## src/rtl/upg_pkg.sv

```systemverilog
// Shared types and default constants for the UART program-load mode controller.
package upg_pkg;

  typedef enum logic [1:0] {
    ST_RUN   = 2'd0,
    ST_ENTER = 2'd1,
    ST_LOAD  = 2'd2,
    ST_DRAIN = 2'd3
  } upg_state_e;

  localparam int UPG_ADDR_W   = 14;
  // Loader address bit that selects DMem (1) over IMem (0): the bit just above the word address.
  localparam int UPG_SEL_BIT  = UPG_ADDR_W;
  localparam int UPG_HOLD_CYC = 16;
  localparam int UPG_EXIT_CYC = 4;

  function automatic logic [15:0] sat_inc16(input logic [15:0] v);
    return (v == 16'hFFFF) ? v : v + 16'd1;
  endfunction

endpackage

```

## src/rtl/upg_req_filter.sv

```systemverilog
// start_pg conditioning: 2-flop synchronizer, hold counter and single-shot request pulse.
module upg_req_filter
  import upg_pkg::*;
#(
  parameter int HOLD_CYC = UPG_HOLD_CYC
) (
  input  logic clk,
  input  logic rstn,
  input  logic start_pg,
  output logic req
);

  localparam int CW = $clog2(HOLD_CYC + 1);

  logic [1:0]    sync_r;
  logic [CW-1:0] hold_r;
  logic          req_r;

  // Synchronize the button and fire once when the hold count reaches HOLD_CYC.
  always_ff @(posedge clk or negedge rstn) begin
    if (!rstn) begin
      sync_r <= 2'b00;
      hold_r <= '0;
      req_r  <= 1'b0;
    end else begin
      sync_r <= {sync_r[0], start_pg};
      if (!sync_r[1]) begin
        hold_r <= '0;
        req_r  <= 1'b0;
      end else if (hold_r < CW'(HOLD_CYC)) begin
        hold_r <= hold_r + CW'(1);
        req_r  <= (hold_r == CW'(HOLD_CYC - 1));
      end else begin
        // Counter parks at HOLD_CYC until release, so no re-fire while held.
        req_r <= 1'b0;
      end
    end
  end

  assign req = req_r;

endmodule

```

## src/rtl/upg_mode_ctrl.sv

```systemverilog
// CPU-run / UART program-load mode sequencer with loader write forwarding.
// Optional load-idle timeout is compiled in with `define UPG_TIMEOUT_EN.
module upg_mode_ctrl
  import upg_pkg::*;
#(
  parameter int ADDR_W      = UPG_ADDR_W,
  parameter int DATA_W      = 32,
  parameter int HOLD_CYC    = UPG_HOLD_CYC,
  parameter int EXIT_CYC    = UPG_EXIT_CYC,
  parameter int TIMEOUT_CYC = 2**24
) (
  input  logic              clk,
  input  logic              rstn,
  input  logic              start_pg,
  input  logic              upg_wen_i,
  input  logic [ADDR_W:0]   upg_adr_i,
  input  logic [DATA_W-1:0] upg_dat_i,
  input  logic              upg_done_i,
  output logic              upg_rst_o,
  output logic              cpu_rstn_o,
  output logic              imem_we_o,
  output logic              dmem_we_o,
  output logic [ADDR_W-1:0] mem_addr_o,
  output logic [DATA_W-1:0] mem_wdata_o,
  output logic              busy_o,
  output logic [15:0]       word_cnt_o,
  output logic              load_err_o
);

  localparam int XW = (EXIT_CYC > 1) ? $clog2(EXIT_CYC) : 1;

  upg_state_e        state_r;
  logic              req_s;
  logic              timeout_s;
  logic              upg_rst_r;
  logic              cpu_rstn_r;
  logic              imem_we_r;
  logic              dmem_we_r;
  logic [ADDR_W-1:0] addr_r;
  logic [DATA_W-1:0] wdata_r;
  logic              busy_r;
  logic [15:0]       word_cnt_r;
  logic              load_err_r;
  logic [XW-1:0]     exit_cnt_r;

  upg_req_filter #(
    .HOLD_CYC (HOLD_CYC)
  ) u_req_filter (
    .clk      (clk),
    .rstn     (rstn),
    .start_pg (start_pg),
    .req      (req_s)
  );

`ifdef UPG_TIMEOUT_EN
  localparam int TW = $clog2(TIMEOUT_CYC + 1);
  logic [TW-1:0] to_cnt_r;

  // Idle-write counter; held at zero outside LOAD so every LOAD entry starts fresh.
  always_ff @(posedge clk or negedge rstn) begin
    if (!rstn) begin
      to_cnt_r <= '0;
    end else if ((state_r != ST_LOAD) || upg_wen_i) begin
      to_cnt_r <= '0;
    end else begin
      to_cnt_r <= to_cnt_r + TW'(1);
    end
  end

  assign timeout_s = (state_r == ST_LOAD) && !upg_wen_i && (to_cnt_r == TW'(TIMEOUT_CYC - 1));
`else
  assign timeout_s = 1'b0;
`endif

  // Mode FSM with registered resets, busy flag and loader write forwarding.
  always_ff @(posedge clk or negedge rstn) begin
    if (!rstn) begin
      state_r    <= ST_RUN;
      upg_rst_r  <= 1'b1;
      cpu_rstn_r <= 1'b1;
      imem_we_r  <= 1'b0;
      dmem_we_r  <= 1'b0;
      addr_r     <= '0;
      wdata_r    <= '0;
      busy_r     <= 1'b0;
      word_cnt_r <= 16'h0000;
      load_err_r <= 1'b0;
      exit_cnt_r <= '0;
    end else begin
      imem_we_r <= 1'b0;
      dmem_we_r <= 1'b0;
      case (state_r)
        ST_RUN: begin
          if (req_s) begin
            state_r    <= ST_ENTER;
            busy_r     <= 1'b1;
            cpu_rstn_r <= 1'b0;
            upg_rst_r  <= 1'b1;
            word_cnt_r <= 16'h0000;
            load_err_r <= 1'b0;
          end
        end
        ST_ENTER: begin
          state_r   <= ST_LOAD;
          upg_rst_r <= 1'b0;
        end
        ST_LOAD: begin
          // A strobe alongside done (or timeout) is still forwarded.
          if (upg_wen_i) begin
            addr_r     <= upg_adr_i[ADDR_W-1:0];
            wdata_r    <= upg_dat_i;
            imem_we_r  <= ~upg_adr_i[ADDR_W];
            dmem_we_r  <= upg_adr_i[ADDR_W];
            word_cnt_r <= sat_inc16(word_cnt_r);
          end
          if (upg_done_i) begin
            state_r    <= ST_DRAIN;
            upg_rst_r  <= 1'b1;
            exit_cnt_r <= '0;
          end else if (timeout_s) begin
            state_r    <= ST_DRAIN;
            upg_rst_r  <= 1'b1;
            exit_cnt_r <= '0;
            load_err_r <= 1'b1;
          end
        end
        ST_DRAIN: begin
          if (exit_cnt_r == XW'(EXIT_CYC - 1)) begin
            state_r    <= ST_RUN;
            cpu_rstn_r <= 1'b1;
            busy_r     <= 1'b0;
          end else begin
            exit_cnt_r <= exit_cnt_r + XW'(1);
          end
        end
        default: begin
          state_r    <= ST_RUN;
          upg_rst_r  <= 1'b1;
          cpu_rstn_r <= 1'b1;
          busy_r     <= 1'b0;
        end
      endcase
    end
  end

  assign upg_rst_o   = upg_rst_r;
  assign cpu_rstn_o  = cpu_rstn_r;
  assign imem_we_o   = imem_we_r;
  assign dmem_we_o   = dmem_we_r;
  assign mem_addr_o  = addr_r;
  assign mem_wdata_o = wdata_r;
  assign busy_o      = busy_r;
  assign word_cnt_o  = word_cnt_r;
  assign load_err_o  = load_err_r;

endmodule

```

## config.mk

```make
export PLATFORM = ihp-sg13g2
export DESIGN_NAME = upg_mode_ctrl
export DESIGN_NICKNAME = d
export VERILOG_FILES = /design/src/rtl/upg_pkg.sv /design/src/rtl/upg_req_filter.sv /design/src/rtl/upg_mode_ctrl.sv
export SDC_FILE = /design/constraint.sdc
export NUM_CORES = 1
export LEC_CHECK = 0
export BUFFER_PORTS_ARGS = -buffer_cell sg13g2_buf_4
export CAP_MARGIN = 20
export CORE_ASPECT_RATIO = 0.8
export CORE_MARGIN = 25
export CORE_UTILIZATION = 51
export CTS_CLUSTER_DIAMETER = 30
export DETAILED_ROUTE_END_ITERATION = 8
export PLACE_DENSITY = 0.92
export REMOVE_ABC_BUFFERS = 1
export SLEW_MARGIN = 10
export SYNTH_ARGS = -nofsm -noshare
export SYNTH_HDL_FRONTEND = slang
export SYNTH_SLANG_ARGS = --single-unit
export TNS_END_PERCENT = 20
```

## constraint.sdc

```tcl
create_clock -name clk -period 1.55 [get_ports clk]
set_clock_uncertainty 0.2 [all_clocks]
set_input_delay 0.155 -clock clk [delete_from_list [all_inputs] [get_ports clk]]
set_output_delay 0.155 -clock clk [all_outputs]
set_load 0.01 [all_outputs]
```

### After elaboration in Yosys (flattened, before gate mapping)

Index checks and enable logic that the tools add are counted.

* equal/unequal tests: 13
* bitwise operators: 1
* add/sub/neg operators: 3
* multiply operators: 0
* reductions and logical operators: 11
* magnitude comparators: 1
* divide/modulo/power cells: 0
* mux-type cells: 27
* shift operators: 0

Operators by type and width (number)
* $mux 16: 3
* $pmux 16 s2: 1
* $add 16x1->16 const B: 1
* $eq 16x16->1 const B: 1
* $ne 2x2->1 const B: 6
* $reduce_and 3->1: 4
* $mux 1: 11
* $mux 2: 5
* $mux 5: 2
* $pmux 2 s4: 1
* $eq 2x2->1 const B: 3
* $reduce_bool 2->1: 3
* $add 5x1->5 const B: 1
* $eq 5x4->1 const B: 1
* $lt 5x5->1 const B: 1
* $pmux 1 s2: 2
* $pmux 2 s2: 1
* $reduce_and 4->1: 1
* $pmux 1 s3: 1
* $reduce_bool 3->1: 1
* $add 2x1->2 const B: 1
* $eq 2x1->1 const B: 1
* $logic_not 2->1: 1
* $ne 2x1->1 const B: 1
* 2 further kinds: 2

* bits in latches: 0
* output and inout bits: 68
* input port bits: 52
* bits in read-only memories: 0
* memories: 0
* bits in registers: 79
* memory bits (writable): 0
* word-level logic and storage cells: 69

### Longest topological paths before layout

Gate-level depths: netlist (run 1).

* word-level depth: 4
* gate-level depth with buffers: 7
* mapped depth without buffers: 4

### By module

A second synthesis (run 1) with hierarchy kept.

* cells, all modules: 289
* area, all modules: 6208.6 sq um

Modules (own cells, without submodules)
* upg_mode_ctrl: cells each 264, area an instance 5655.2 sq um, times used 1, sequential area each 3478.2 sq um
* upg_req_filter: cells each 25, area an instance 553.4 sq um, times used 1, sequential area each 391.9 sq um

### Least setup slack after synthesis (run 1)

OpenSTA, ideal clock, no wires.

* kind: flip-flop to flip-flop
* start: register word_cnt_r[0] (netlist: word_cnt_o[0])
* end: register word_cnt_r[0] (netlist: word_cnt_o[0])
* cell stages (with the launch flop): 6
* data arrival time: 1.033 ns
* buffers on the path: 1
* data required time: 1.233 ns
* slack: 0.200 ns
* clock period less this slack: 1.350 ns
* setup time: 0.117 ns
* cell sequence: dfrbpq_1 -> nand4_1 -> or4_1 -> buf_4 -> a22oi_1 -> a21o_1

* word-level cells in the longest chain between the ends: 4
* elaborated cells on any way between the ends: 7
* those cells by class: add/sub: 1; eq/ne: 2; mux: 3; reduce/logical: 1

RTL lines
* from (decl): RTL line upg_mode_ctrl.sv:42 `logic [15:0] word_cnt_r;`
* from (signal assigned): RTL line upg_mode_ctrl.sv:114 `word_cnt_r <= sat_inc16(word_cnt_r);`
* $add 16x1->16: RTL line upg_pkg.sv:18 `return (v == 16'hFFFF) ? v : v + 16'd1;`
* $mux 16: RTL line upg_pkg.sv:18
* $mux 16: RTL line upg_mode_ctrl.sv:109 `if (upg_wen_i) begin`
* $pmux 16 s2: RTL line upg_mode_ctrl.sv:92 `case (state_r)`

Several ways; a longest one is shown, not always the timed one. The select of a mux whose other input is x is not followed.
A chain may end at the register's enable or synchronous reset.

### Final worst setup path (run 1)

* start: register word_cnt_r[1] (netlist: word_cnt_o[1])
* end: register word_cnt_r[5] (netlist: word_cnt_o[5])

Same word-level chain as after synthesis.

==> reports/qor.yml, run 1 <==
ir_drop_v: 0.0113
vias: 3045
rsz0062_at_grt: "no"
antenna_left: 0
cp.arrival_ns: 1.50
switchingPower_mw: 1.99
cts_tree: "done"
cts_max_level: 4
worstSetupEndpointType: "flop"
clock-root-buffer: "buf_4"
drc: 0
maxSlewViolCount: 0
viasPerCell: 6.16
tightest_slew_ns: 0.245
critPathLaunchType: "flop"
area_growth_pct: 49.6
grt_pass1_wl_um: 25200
hold-path-cell-count: 0
synth_top_area_cell: "dfrbpq_1"
sw_frac_of_total: 0.247
grt_pass1_vias: 3219
fin_nets: 547
syn_inst: 285
fp.dieH_um: 149
synth_seq_cells: 79
drtIter0Drc: 226
fin_ws_ns: 0.0704
synth.avg_cell_area_um2: 21.9
firstDrtPassIters: 4
hold_start: "u_req_filter.sync_r[0]$_DFF_PN0_"
layout_min_cycle_time_ns: 1.48
worstRegToRegCells: 5
grt_overflow: 0
ys_warn_count: 1
clk_latency_ns: 0.34
clk_path_buf_depth: 2
seq_area_frac_synth: 0.621
pre_cts_ws_ns: 0.116
routed_wl_um: 17100
power_density_nw_per_um2: 861
die-area_um2: 25800
drv_fanout: 1
wl_per_cell_um: 34.7
hp-class: "reg2reg"
grt.total_usage: 0.0893
min_to: "u_req_filter.sync_r[1]$_DFF_PN0_"
multi_input_area_um2: 2140
instances_no_fill: 494
final_area_um2: 9330
yosysUniqueCellTypes: 29
p_leak_nw: 243
p_comb_frac: 0.305
yosysTopAreaCellShare: 0.621
fmax_mhz: 676
intPower_mw: 6.04
core_um2: 11600
placed_cells: 424
period_share: 0.955
crit_fanout: 7
maxCapViolations: 0
ys.flop_type: "dfrbpq_1"
rows: 25
antenna_cells: 0
status: "finished, violations left"
hold_ws_ns: 0.000308
globalplace.congestion: 0.589
finalSetupViolCount: 0
power_frac_clock: 0.165
tapCellCount: 0
io_pins: 120
r2r_start: "word_cnt_o[1]$_DFFE_PN0P_"
rr_endpoint: "word_cnt_o[5]$_DFFE_PN0P_"
pwr-share-seq: 0.530
synth_area_um2: 6230
nFillCells: 398
grt_max_degree: 17
crit_required_ns: 1.57
clock_sinks: 79
finalSetupTns_ns: 0
r2r_slack_ns: 0.07
slew_headroom: 0.902
io_buffers: 118
dpl.hpwl_um: 11600
synthTopCellsByArea: "dfrbpq_1 62%, mux2_1 15%, nor2_1 2.3%"
cts_buffers: 17
fp.dieW_um: 174
place_area_um2: 8090
path_class: "reg2reg"
antenna_found_initial: 0
cts.clk_slew.worst_paths_ns: 0.04
drive_gt1_frac: 0.287
regArea_um2: 3870
hold_violations: 0
start_util: 0.537
cts.repair.resized: 0
violations: "fanout limit"
area by class of cell:
cell class | instances | area share
sequential | 79 | 0.415
timing repair buffer | 205 | 0.302
multi-input combinational | 174 | 0.230
clock buffer | 17 | 0.0420
inverter | 17 | 0.00992
tie | 1 | 0.000778
clock inverter | 1 | 0.000584
layer usage:
metal	routed length, um	track usage
Metal4	693	0.00245
Metal2	9050	0.234
Metal5	0	0
Metal3	7400	0.134
Yosys cell counts, types with 4 or more instances:
| library cell | n |
|---|---|
| dfrbpq_1 | 79 |
| a21o_1 | 9 |
| nand2_1 | 9 |
| nor2b_1 | 5 |
| nor2_1 | 20 |
| nor3_1 | 4 |
| and4_1 | 5 |
| nor4_1 | 5 |
| o21ai_1 | 10 |
| buf_2 | 8 |
| and2_1 | 10 |
| a22oi_1 | 5 |
| inv_1 | 17 |
| nand4_1 | 9 |
| a21oi_1 | 11 |
| mux2_1 | 52 |
| nand3_1 | 7 |
| buf_1 | 5 |
critical path, stage by stage, from the launching register on:
cell and delay (ns):
dfrbpq_1 0.26, nand4_1 0.23, or4_1 0.27, buf_1 0.13
a221oi_1 0.16, or3_1 0.12
power by group through the flow:
stage / Sequential, mW / Clock [mW] / Combinational, mW
after global routing: 4.32 / 1.42 / 2.64
after detailed placement: 4.23 / 0 / 2.34
final: 4.25 / 1.32 / 2.45
after CTS: 4.23 / 1.31 / 2.42
after global placement: 4.20 / 0 / 2.27
after floorplan: 4.30 / 0 / 0.993
timing repair:
action / 4_1_cts / 5_1_grt
hold buffers: 51 / 0
endpoints found under the hold margin: 67 / 0
setup buffers: 0 / 1
endpoints found under the setup margin: 0 / 6
logic make-up (layout without fill, tap and decap cells):
group | Yosys count | count (layout) | synth area share
AOI/OAI and AO/OA | 36 | 36 | 0.0599
xor gates and xnor gates | 3 | 3 | 0.00699
buffers and inverters | 31 | 240 | 0.0346
DFF | 79 | 79 | 0.621
muxes | 52 | 52 | 0.151
other | 1 | 1 | 0.00116
and+or+nand+nor | 83 | 83 | 0.125
metrics by stage:
stage	util	total power, mW
3_5_place_dp	0.696	6.57
4_1_cts	0.802	7.96
6_report	0.803	8.03
3_3_place_gp	0.696	6.47
5_1_grt	0.803	8.38
2_1_floorplan	-	5.29
state kept, by name, summed over array words and instances (netlist names):
signal,count
exit_cnt_r,2
word_cnt_o,16
u_req_filter.req,1
busy_o,1
dmem_we_o,1
u_req_filter.sync_r,2
state_r,2
mem_wdata_o,32
imem_we_o,1
u_req_filter.hold_r,5
upg_rst_o,1
mem_addr_o,14
cpu_rstn_o,1
layout by cell type (no fill, tap or decap), drive strengths merged, types with 4 or more instances in the layout:
| master | instances |
|---|---|
| a22oi | 5 |
| nor2b | 5 |
| nand2 | 9 |
| and4 | 6 |
| nor3 | 4 |
| and2 | 10 |
| buf | 171 |
| nor4 | 5 |
| a21o | 9 |
| a21oi | 11 |
| nand3 | 7 |
| dlygate4sd3 | 51 |
| dfrbpq | 79 |
| o21ai | 10 |
| nand4 | 9 |
| nor2 | 20 |
| inv | 18 |
| mux2 | 52 |
how the worst max path moves through the flow:
| stage | startpoint | end | slack [ns] | cells after the start |
|---|---|---|---|---|
| after floorplan | state_r[1]$_DFFE_PN0P_ | word_cnt_o[10]$_DFFE_PN0P_ | -1.50 | 3 |
| after global placement | word_cnt_o[7]$_DFFE_PN0P_ | word_cnt_o[13]$_DFFE_PN0P_ | 0.19 | 4 |
| after detailed placement | word_cnt_o[6]$_DFFE_PN0P_ | word_cnt_o[11]$_DFFE_PN0P_ | 0.12 | 4 |
| after CTS | word_cnt_o[6]$_DFFE_PN0P_ | word_cnt_o[11]$_DFFE_PN0P_ | 0.08 | 4 |
| after global routing | word_cnt_o[6]$_DFFE_PN0P_ | word_cnt_o[6]$_DFFE_PN0P_ | 0.0009 | 5 |
| final | word_cnt_o[1]$_DFFE_PN0P_ | word_cnt_o[5]$_DFFE_PN0P_ | 0.07 | 5 |
No activity file was read; power rests on OpenSTA's default activity.
==> run 2, diff against run 1 <==
clock period = 1.4 ns   (was 1.55 ns; I/O delays follow)
==> run 2 against run 1 <==
  * The run still ends with fanout limit unresolved
  * Via count is 2.7% higher
  * Clock power is 9% higher
  * Worst hold slack better by 0.088 ns
  * Cell area is 2.9% higher
  * Cell count is 5.3% higher
  * Global-route usage is 0.15 points higher
  * Critical endpoint is now word_cnt_o[7]$_DFFE_PN0P_
  * Worst setup slack worse by 0.049 ns
  * Sequential power is 9.4% higher
  * Die area stayed put
  * Sequential cell count stayed put
  * Non-clock buffer count is 26 higher
  * Combinational power is 20% higher
==> reports/qor.yml, run 2 (synthesis gave the netlist of run 1 again) <==
status: "finished, violations left"  # unchanged
violations: "fanout limit"  # unchanged
fmax_mhz: 725  # was 676 MHz
maxSlewViolCount: 0  # unchanged
die-area_um2: 25800  # unchanged
cts_buffers: 17  # unchanged
grt_max_degree: 17  # unchanged
drive_gt1_frac: 0.306  # was 0.287
critPathLaunchType: "flop"  # unchanged
tapCellCount: 0  # unchanged
crit_path_frequent_cell: "o21ai_1"
clk_path_buf_depth: 2  # unchanged
hp-class: "reg2reg"  # unchanged
routed_wl_um: 17500  # was 17100 um
vias: 3126  # was 3045
cts_tree: "done"  # unchanged
p_leak_nw: 233  # was 243 nW
power_density_nw_per_um2: 939  # was 861 nW/um2
antenna_cells: 0  # unchanged
worstRegToRegCells: 6  # was 5
clock_sinks: 79  # unchanged
finalSetupTns_ns: 0  # unchanged
largest_reg_flops: 32  # unchanged
slew_headroom: 0.898  # was 0.902
clk_latency_ns: 0.33  # was 0.34 ns
wl_per_cell_um: 33.7  # was 34.7 um
worstSetupEndpointType: "flop"  # unchanged
tightest_slew_ns: 0.257  # was 0.245 ns
grt_pass1_vias: 3274  # was 3219
placed_cells: 445  # was 424
viasPerCell: 6.01  # was 6.16
antenna_left: 0  # unchanged
layout_min_cycle_time_ns: 1.38  # was 1.48 ns
path_class: "reg2reg"  # unchanged
max_stage_delay_ns: 0.22  # was 0.27 ns
mostFrequentLayoutCell: "buf_4"  # unchanged
crit_buf_inv: 2  # was 1
drc: 0  # unchanged
final_cell_mix: "122 x buf_4, 78 x dfrbpq_1, 53 x dlygate4sd3_1, 52 x mux2_1, 40 x buf_1"  # was 119 x buf_4, 79 x dfrbpq_1, 52 x mux2_1, 51 x dlygate4sd3_1, 30 x buf_1
crit_fanout: 7  # unchanged
rr_endpoint: "word_cnt_o[7]$_DFFE_PN0P_"  # was word_cnt_o[5]$_DFFE_PN0P_
grt_overflow: 0  # unchanged
finalSetupViolCount: 0  # unchanged
clock-root-buffer: "buf_4"  # unchanged
instances_no_fill: 520  # was 494
crit_required_ns: 1.40  # was 1.57 ns
io_pins: 120  # unchanged
firstDrtPassIters: 4  # unchanged
core_um2: 11600  # unchanged
hold-path-cell-count: 1  # was 0
area_growth_pct: 54.0  # was 49.6%
grt_pass1_wl_um: 25700  # was 25200 um
critPathSlowestCell: "dfrbpq_1"  # was or4_1
route.metal4.wl_um: 877  # was 693 um
rsz0062_at_grt: "yes"  # was no
cp.arrival_ns: 1.38  # was 1.50 ns
rows: 25  # unchanged
fp.dieH_um: 149  # unchanged
maxCapViolations: 0  # unchanged
dpl.hpwl_um: 12100  # was 11600 um
drv_fanout: 1  # unchanged
fin_nets: 573  # was 547
antenna_found_initial: 0  # unchanged
cts_max_level: 4  # unchanged
r2r_start: "word_cnt_o[2]$_DFFE_PN0P_"  # was word_cnt_o[1]$_DFFE_PN0P_
period_share: 0.985  # was 0.955
ir_drop_v: 0.0183  # was 0.0113 V
drtIter0Drc: 271  # was 226
fin_util: 0.827  # was 0.803
start_util: 0.537  # unchanged
crit_family: "simple AND/OR/NAND/NOR gates"  # unchanged
r2r_slack_ns: 0.02  # was 0.07 ns
io_buffers: 118  # unchanged
globalplace.congestion: 0.591  # was 0.589
cts.clk_slew.worst_paths_ns: 0.04  # about the same
hold_start: "u_req_filter.sync_r[1]$_DFF_PN0_"  # was u_req_filter.sync_r[0]$_DFF_PN0_
crit_chain: "nand4_1 -> buf_1 -> nor4_2 -> o21ai_1 -> buf_2 -> o21ai_1"  # was nand4_1 -> or4_1 -> buf_1 -> a221oi_1 -> or3_1
drt-metal2-wl_um: 9450  # was 9050 um
hold_violations: 0  # unchanged
grt.total_usage: 0.0907  # was 0.0893
routed-wl-metal3_um: 7210  # was 7400 um
fp.dieW_um: 174  # unchanged
min_to: "u_req_filter.req$_DFF_PN0_"  # was u_req_filter.sync_r[1]$_DFF_PN0_
-- run 2: final cells by class --
type                       count  area (um2)
sequential                    79        3870
clock buffer                  17         392
tie                            1        7.26
fill                         373        2010
clock inverter                 1        5.44
timing repair buffer         231        3070
multi-input combinational    174        2160
inverter                      17        92.5
-- run 2: worst register-to-register path, stage delays in order, from the launching register on --
cell and delay (ns):
dfrbpq_1 0.22, nand4_1 0.18, buf_1 0.13, nor4_2 0.18, o21ai_1 0.10, buf_2 0.12
o21ai_1 0.11
-- run 2: power breakdown --
| group | internal [mW] | switching (mW) |
|---|---|---|
| clock | 0.862 | 0.579 |
| combinational | 1.66 | 1.27 |
| sequential | 4.26 | 0.385 |
| total | 6.78 | 2.23 |
-- run 2: repair_timing --
action                     CTS  global route
hold endpoints to repair    71             1
hold buffers                52             1
setup endpoints to repair    2            18
setup buffers                0             4
pin swaps                    0            10
resized for setup            1             6
-- run 2: metrics by stage --
| step | hold slack (ns) | setup slack [ns] | instance area, um2 | power, mW |
|---|---|---|---|---|
| after floorplan | -0.0278 | -1.65 | 6110 | 5.86 |
| after global placement | -0.0153 | 0.115 | 8270 | 7.25 |
| after detailed placement | -0.0135 | 0.0151 | 8270 | 7.38 |
| after CTS | 0.0140 | 0.0340 | 9530 | 8.94 |
| after global routing | 0.0708 | -0.0258 | 9600 | 9.42 |
| final | 0.0883 | 0.0210 | 9600 | 9.01 |
-- run 2: worst max path at each step --
stage	startpoint	cells past startpoint	endpoint	slack, ns
2_1_floorplan	state_r[1]$_DFFE_PN0P_	3	word_cnt_o[10]$_DFFE_PN0P_	-1.65
3_3_place_gp	upg_wen_i	5	mem_addr_o[6]$_DFFE_PN0P_	0.11
3_5_place_dp	word_cnt_o[3]$_DFFE_PN0P_	6	word_cnt_o[6]$_DFFE_PN0P_	0.02
4_1_cts	state_r[1]$_DFFE_PN0P_	5	word_cnt_o[7]$_DFFE_PN0P_	0.03
5_1_grt	word_cnt_o[2]$_DFFE_PN0P_	6	word_cnt_o[7]$_DFFE_PN0P_	-0.03
6_report	word_cnt_o[2]$_DFFE_PN0P_	6	word_cnt_o[7]$_DFFE_PN0P_	0.02
-- run 2: layer usage --
| metal | track usage | share of wire | vias up |
|---|---|---|---|
| Metal5 | 0 | 0 | - |
| Metal4 | 0.00473 | 0.050 | 0 |
| Metal3 | 0.131 | 0.41 | 133 |
| Metal2 | 0.243 | 0.54 | 1462 |
| Metal1 | - | - | 1531 |
==> run 3, diff against run 2 <==
CORE_UTILIZATION = 46   (was 51)
PLACE_DENSITY = 0.88   (was 0.92)
clock period = 1.2 ns   (was 1.4 ns; I/O delays follow)
==> run 3 against run 2 <==
  * The run ends with fanout limit, setup timing unresolved
  * Clock-buffer cell count unchanged
  * Maximum frequency down 3.4%
  * Worst hold slack worse by 0.087 ns
==> reports/qor.yml, run 3 (synthesis gave the netlist of run 1 again) <==
critPathSlowestCell: "nand4_1"  # was dfrbpq_1
hold_violations: 0  # unchanged
core_um2: 13200  # was 11600 um2
firstDrtPassIters: 4  # unchanged
grt_overflow: 0  # unchanged
cts_tree: "done"  # unchanged
grt.total_usage: 0.0802  # was 0.0907
crit_path_frequent_cell: "o21ai_1"  # unchanged
dpl.hpwl_um: 11800  # was 12100 um
hold_start: "u_req_filter.sync_r[0]$_DFF_PN0_"  # was u_req_filter.sync_r[1]$_DFF_PN0_
power_density_nw_per_um2: 1080  # was 939 nW/um2
finalSetupViolCount: 16  # was 0
area_growth_pct: 59.7  # was 54.0%
hold-path-cell-count: 0  # was 1
routed_wl_um: 16100  # was 17500 um
crit_chain: "nand4_1 -> buf_1 -> nor4_2 -> o21ai_1 -> buf_4 -> o21ai_1"  # was nand4_1 -> buf_1 -> nor4_2 -> o21ai_1 -> buf_2 -> o21ai_1
maxSlewViolCount: 0  # unchanged
violations: "fanout limit, setup timing"  # was fanout limit
cts_max_level: 4  # unchanged
clock_sinks: 79  # unchanged
fin_ws_ns: -0.228  # was 0.0210 ns
maxCapViolations: 0  # unchanged
tapCellCount: 0  # unchanged
r2r_slack_ns: -0.23  # was 0.02 ns
critPathLaunchType: "flop"  # unchanged
crit_required_ns: 1.20  # was 1.40 ns
nFillCells: 488  # was 373
layout_min_cycle_time_ns: 1.43  # was 1.38 ns
max_stage_delay_ns: 0.21  # was 0.22 ns
antenna_left: 0  # unchanged
fmax_mhz: 700  # was 725 MHz
drc: 0  # unchanged
antenna_cells: 0  # unchanged
r2r_start: "word_cnt_o[15]$_DFFE_PN0P_"  # was word_cnt_o[2]$_DFFE_PN0P_
vias: 3026  # was 3126
clock-root-buffer: "buf_4"  # unchanged
drtIter0Drc: 192  # was 271
rsz0062_at_grt: "yes"  # unchanged
period_share: 1.19  # was 0.985
antenna_found_initial: 0  # unchanged
hp-class: "reg2reg"  # unchanged
fp.dieW_um: 180  # was 174 um
io_buffers: 118  # unchanged
worstRegToRegCells: 6  # unchanged
grt_pass1_vias: 3379  # was 3274
crit_buf_inv: 2  # unchanged
die-area_um2: 27800  # was 25800 um2
status: "finished, violations left"  # unchanged
clk_latency_ns: 0.34  # was 0.33 ns
globalplace.congestion: 0.575  # was 0.591
path_class: "reg2reg"  # unchanged
rr_endpoint: "word_cnt_o[6]$_DFFE_PN0P_"  # was word_cnt_o[7]$_DFFE_PN0P_
ir_drop_v: 0.0104  # was 0.0183 V
cts_buffers: 17  # unchanged
grt_pass1_wl_um: 24900  # was 25700 um
p_leak_nw: 318  # was 233 nW
cp.arrival_ns: 1.43  # was 1.38 ns
crit_fanout: 6  # was 7
wl_per_cell_um: 30.3  # was 33.7 um
grt_max_degree: 17  # unchanged
fp.dieH_um: 154  # was 149 um
io_pins: 120  # unchanged
worstSetupEndpointType: "flop"  # unchanged
fin_util: 0.753  # was 0.827
mostFrequentLayoutCell: "buf_4"  # unchanged
fin_nets: 586  # was 573
slew_headroom: 0.899  # was 0.898
tightest_slew_ns: 0.254  # was 0.257 ns
drv_fanout: 1  # unchanged
final_cell_mix: "124 x buf_4, 74 x dfrbpq_1, 52 x mux2_1, 51 x dlygate4sd3_1, 45 x buf_1"  # was 122 x buf_4, 78 x dfrbpq_1, 53 x dlygate4sd3_1, 52 x mux2_1, 40 x buf_1
rows: 27  # was 25
largest_reg_flops: 32  # unchanged
min_to: "u_req_filter.sync_r[1]$_DFF_PN0_"  # was u_req_filter.req$_DFF_PN0_
crit_family: "simple AND/OR/NAND/NOR gates"  # unchanged
viasPerCell: 5.68  # was 6.01
drive_gt1_frac: 0.325  # was 0.306
start_util: 0.471  # was 0.537
clk_path_buf_depth: 2  # unchanged
hold_ws_ns: 0.00143  # was 0.0883 ns
cts.clk_slew.worst_paths_ns: 0.03  # was 0.04 ns
-- run 3: worst reg2reg max path, delay by kind of cell (launching register included) --
family | cells | stage delay [ns]
and+or+nand+nor | 2 | 0.40
buffers and inverters | 2 | 0.25
AOI/OAI and AO/OA | 2 | 0.25
DFF | 1 | 0.19
-- run 3: how the worst max path moves through the flow --
stage               cells past startpoint                           to  slack (ns)                        from
floorplan                               3   word_cnt_o[10]$_DFFE_PN0P_       -1.85      state_r[1]$_DFFE_PN0P_
global placement                        5   word_cnt_o[11]$_DFFE_PN0P_        -0.1   word_cnt_o[5]$_DFFE_PN0P_
detailed placement                      6  mem_wdata_o[24]$_DFFE_PN0P_       -0.18      state_r[0]$_DFFE_PN0P_
CTS                                     5   word_cnt_o[14]$_DFFE_PN0P_       -0.11   word_cnt_o[8]$_DFFE_PN0P_
global route                            6    word_cnt_o[6]$_DFFE_PN0P_       -0.28  word_cnt_o[15]$_DFFE_PN0P_
finish                                  6    word_cnt_o[6]$_DFFE_PN0P_       -0.23  word_cnt_o[15]$_DFFE_PN0P_
-- run 3: what timing repair did --
action                     in CTS  in global routing
hold buffers                   51                  0
resized for setup              25                 11
hold endpoints to repair       79                  0
pin swaps                      16                  6
setup buffers                   5                  2
setup endpoints to repair      52                 50
-- run 3: layer usage --
metal   wire length (um)  global-route usage  up-vias
Metal2              8910               0.206     1392
Metal3              6900               0.125       64
Metal1                 -                   -     1570
Metal4               314            0.000161        0
Metal5                 0                   0        -
-- run 3: final cells by class --
cell class,count,area [um2],share of cell area
Multi-Input combinational cell,174,2160,0.217
Timing Repair Buffer,244,3420,0.343
Sequential cell,79,3880,0.390
Clock buffer,17,392,0.0394
Inverter,17,92.5,0.00929
Tie cell,1,7.26,0.000729
Clock inverter,1,5.44,0.000547
-- run 3: per-stage QoR --
step / area (um2) / power [mW] / instances / setup slack, ns / setup TNS, ns
2_1_floorplan: 6110 / 6.84 / 271 / -1.85 / -89.86
3_3_place_gp: 8400 / 8.56 / 454 / -0.0963 / -0.446
3_5_place_dp: 8420 / 8.69 / 457 / -0.176 / -5.69
4_1_cts: 9840 / 10.6 / 531 / -0.108 / -1.25
5_1_grt: 9960 / 11.2 / 533 / -0.281 / -4.07
6_report: 9960 / 10.7 / 533 / -0.228 / -3.11
-- run 3: power by group --
part / internal, mW / switching, mW
Clock: 1.01 / 0.668
Sequential: 4.98 / 0.420
Combinational: 2.20 / 1.45
Total: 8.18 / 2.54
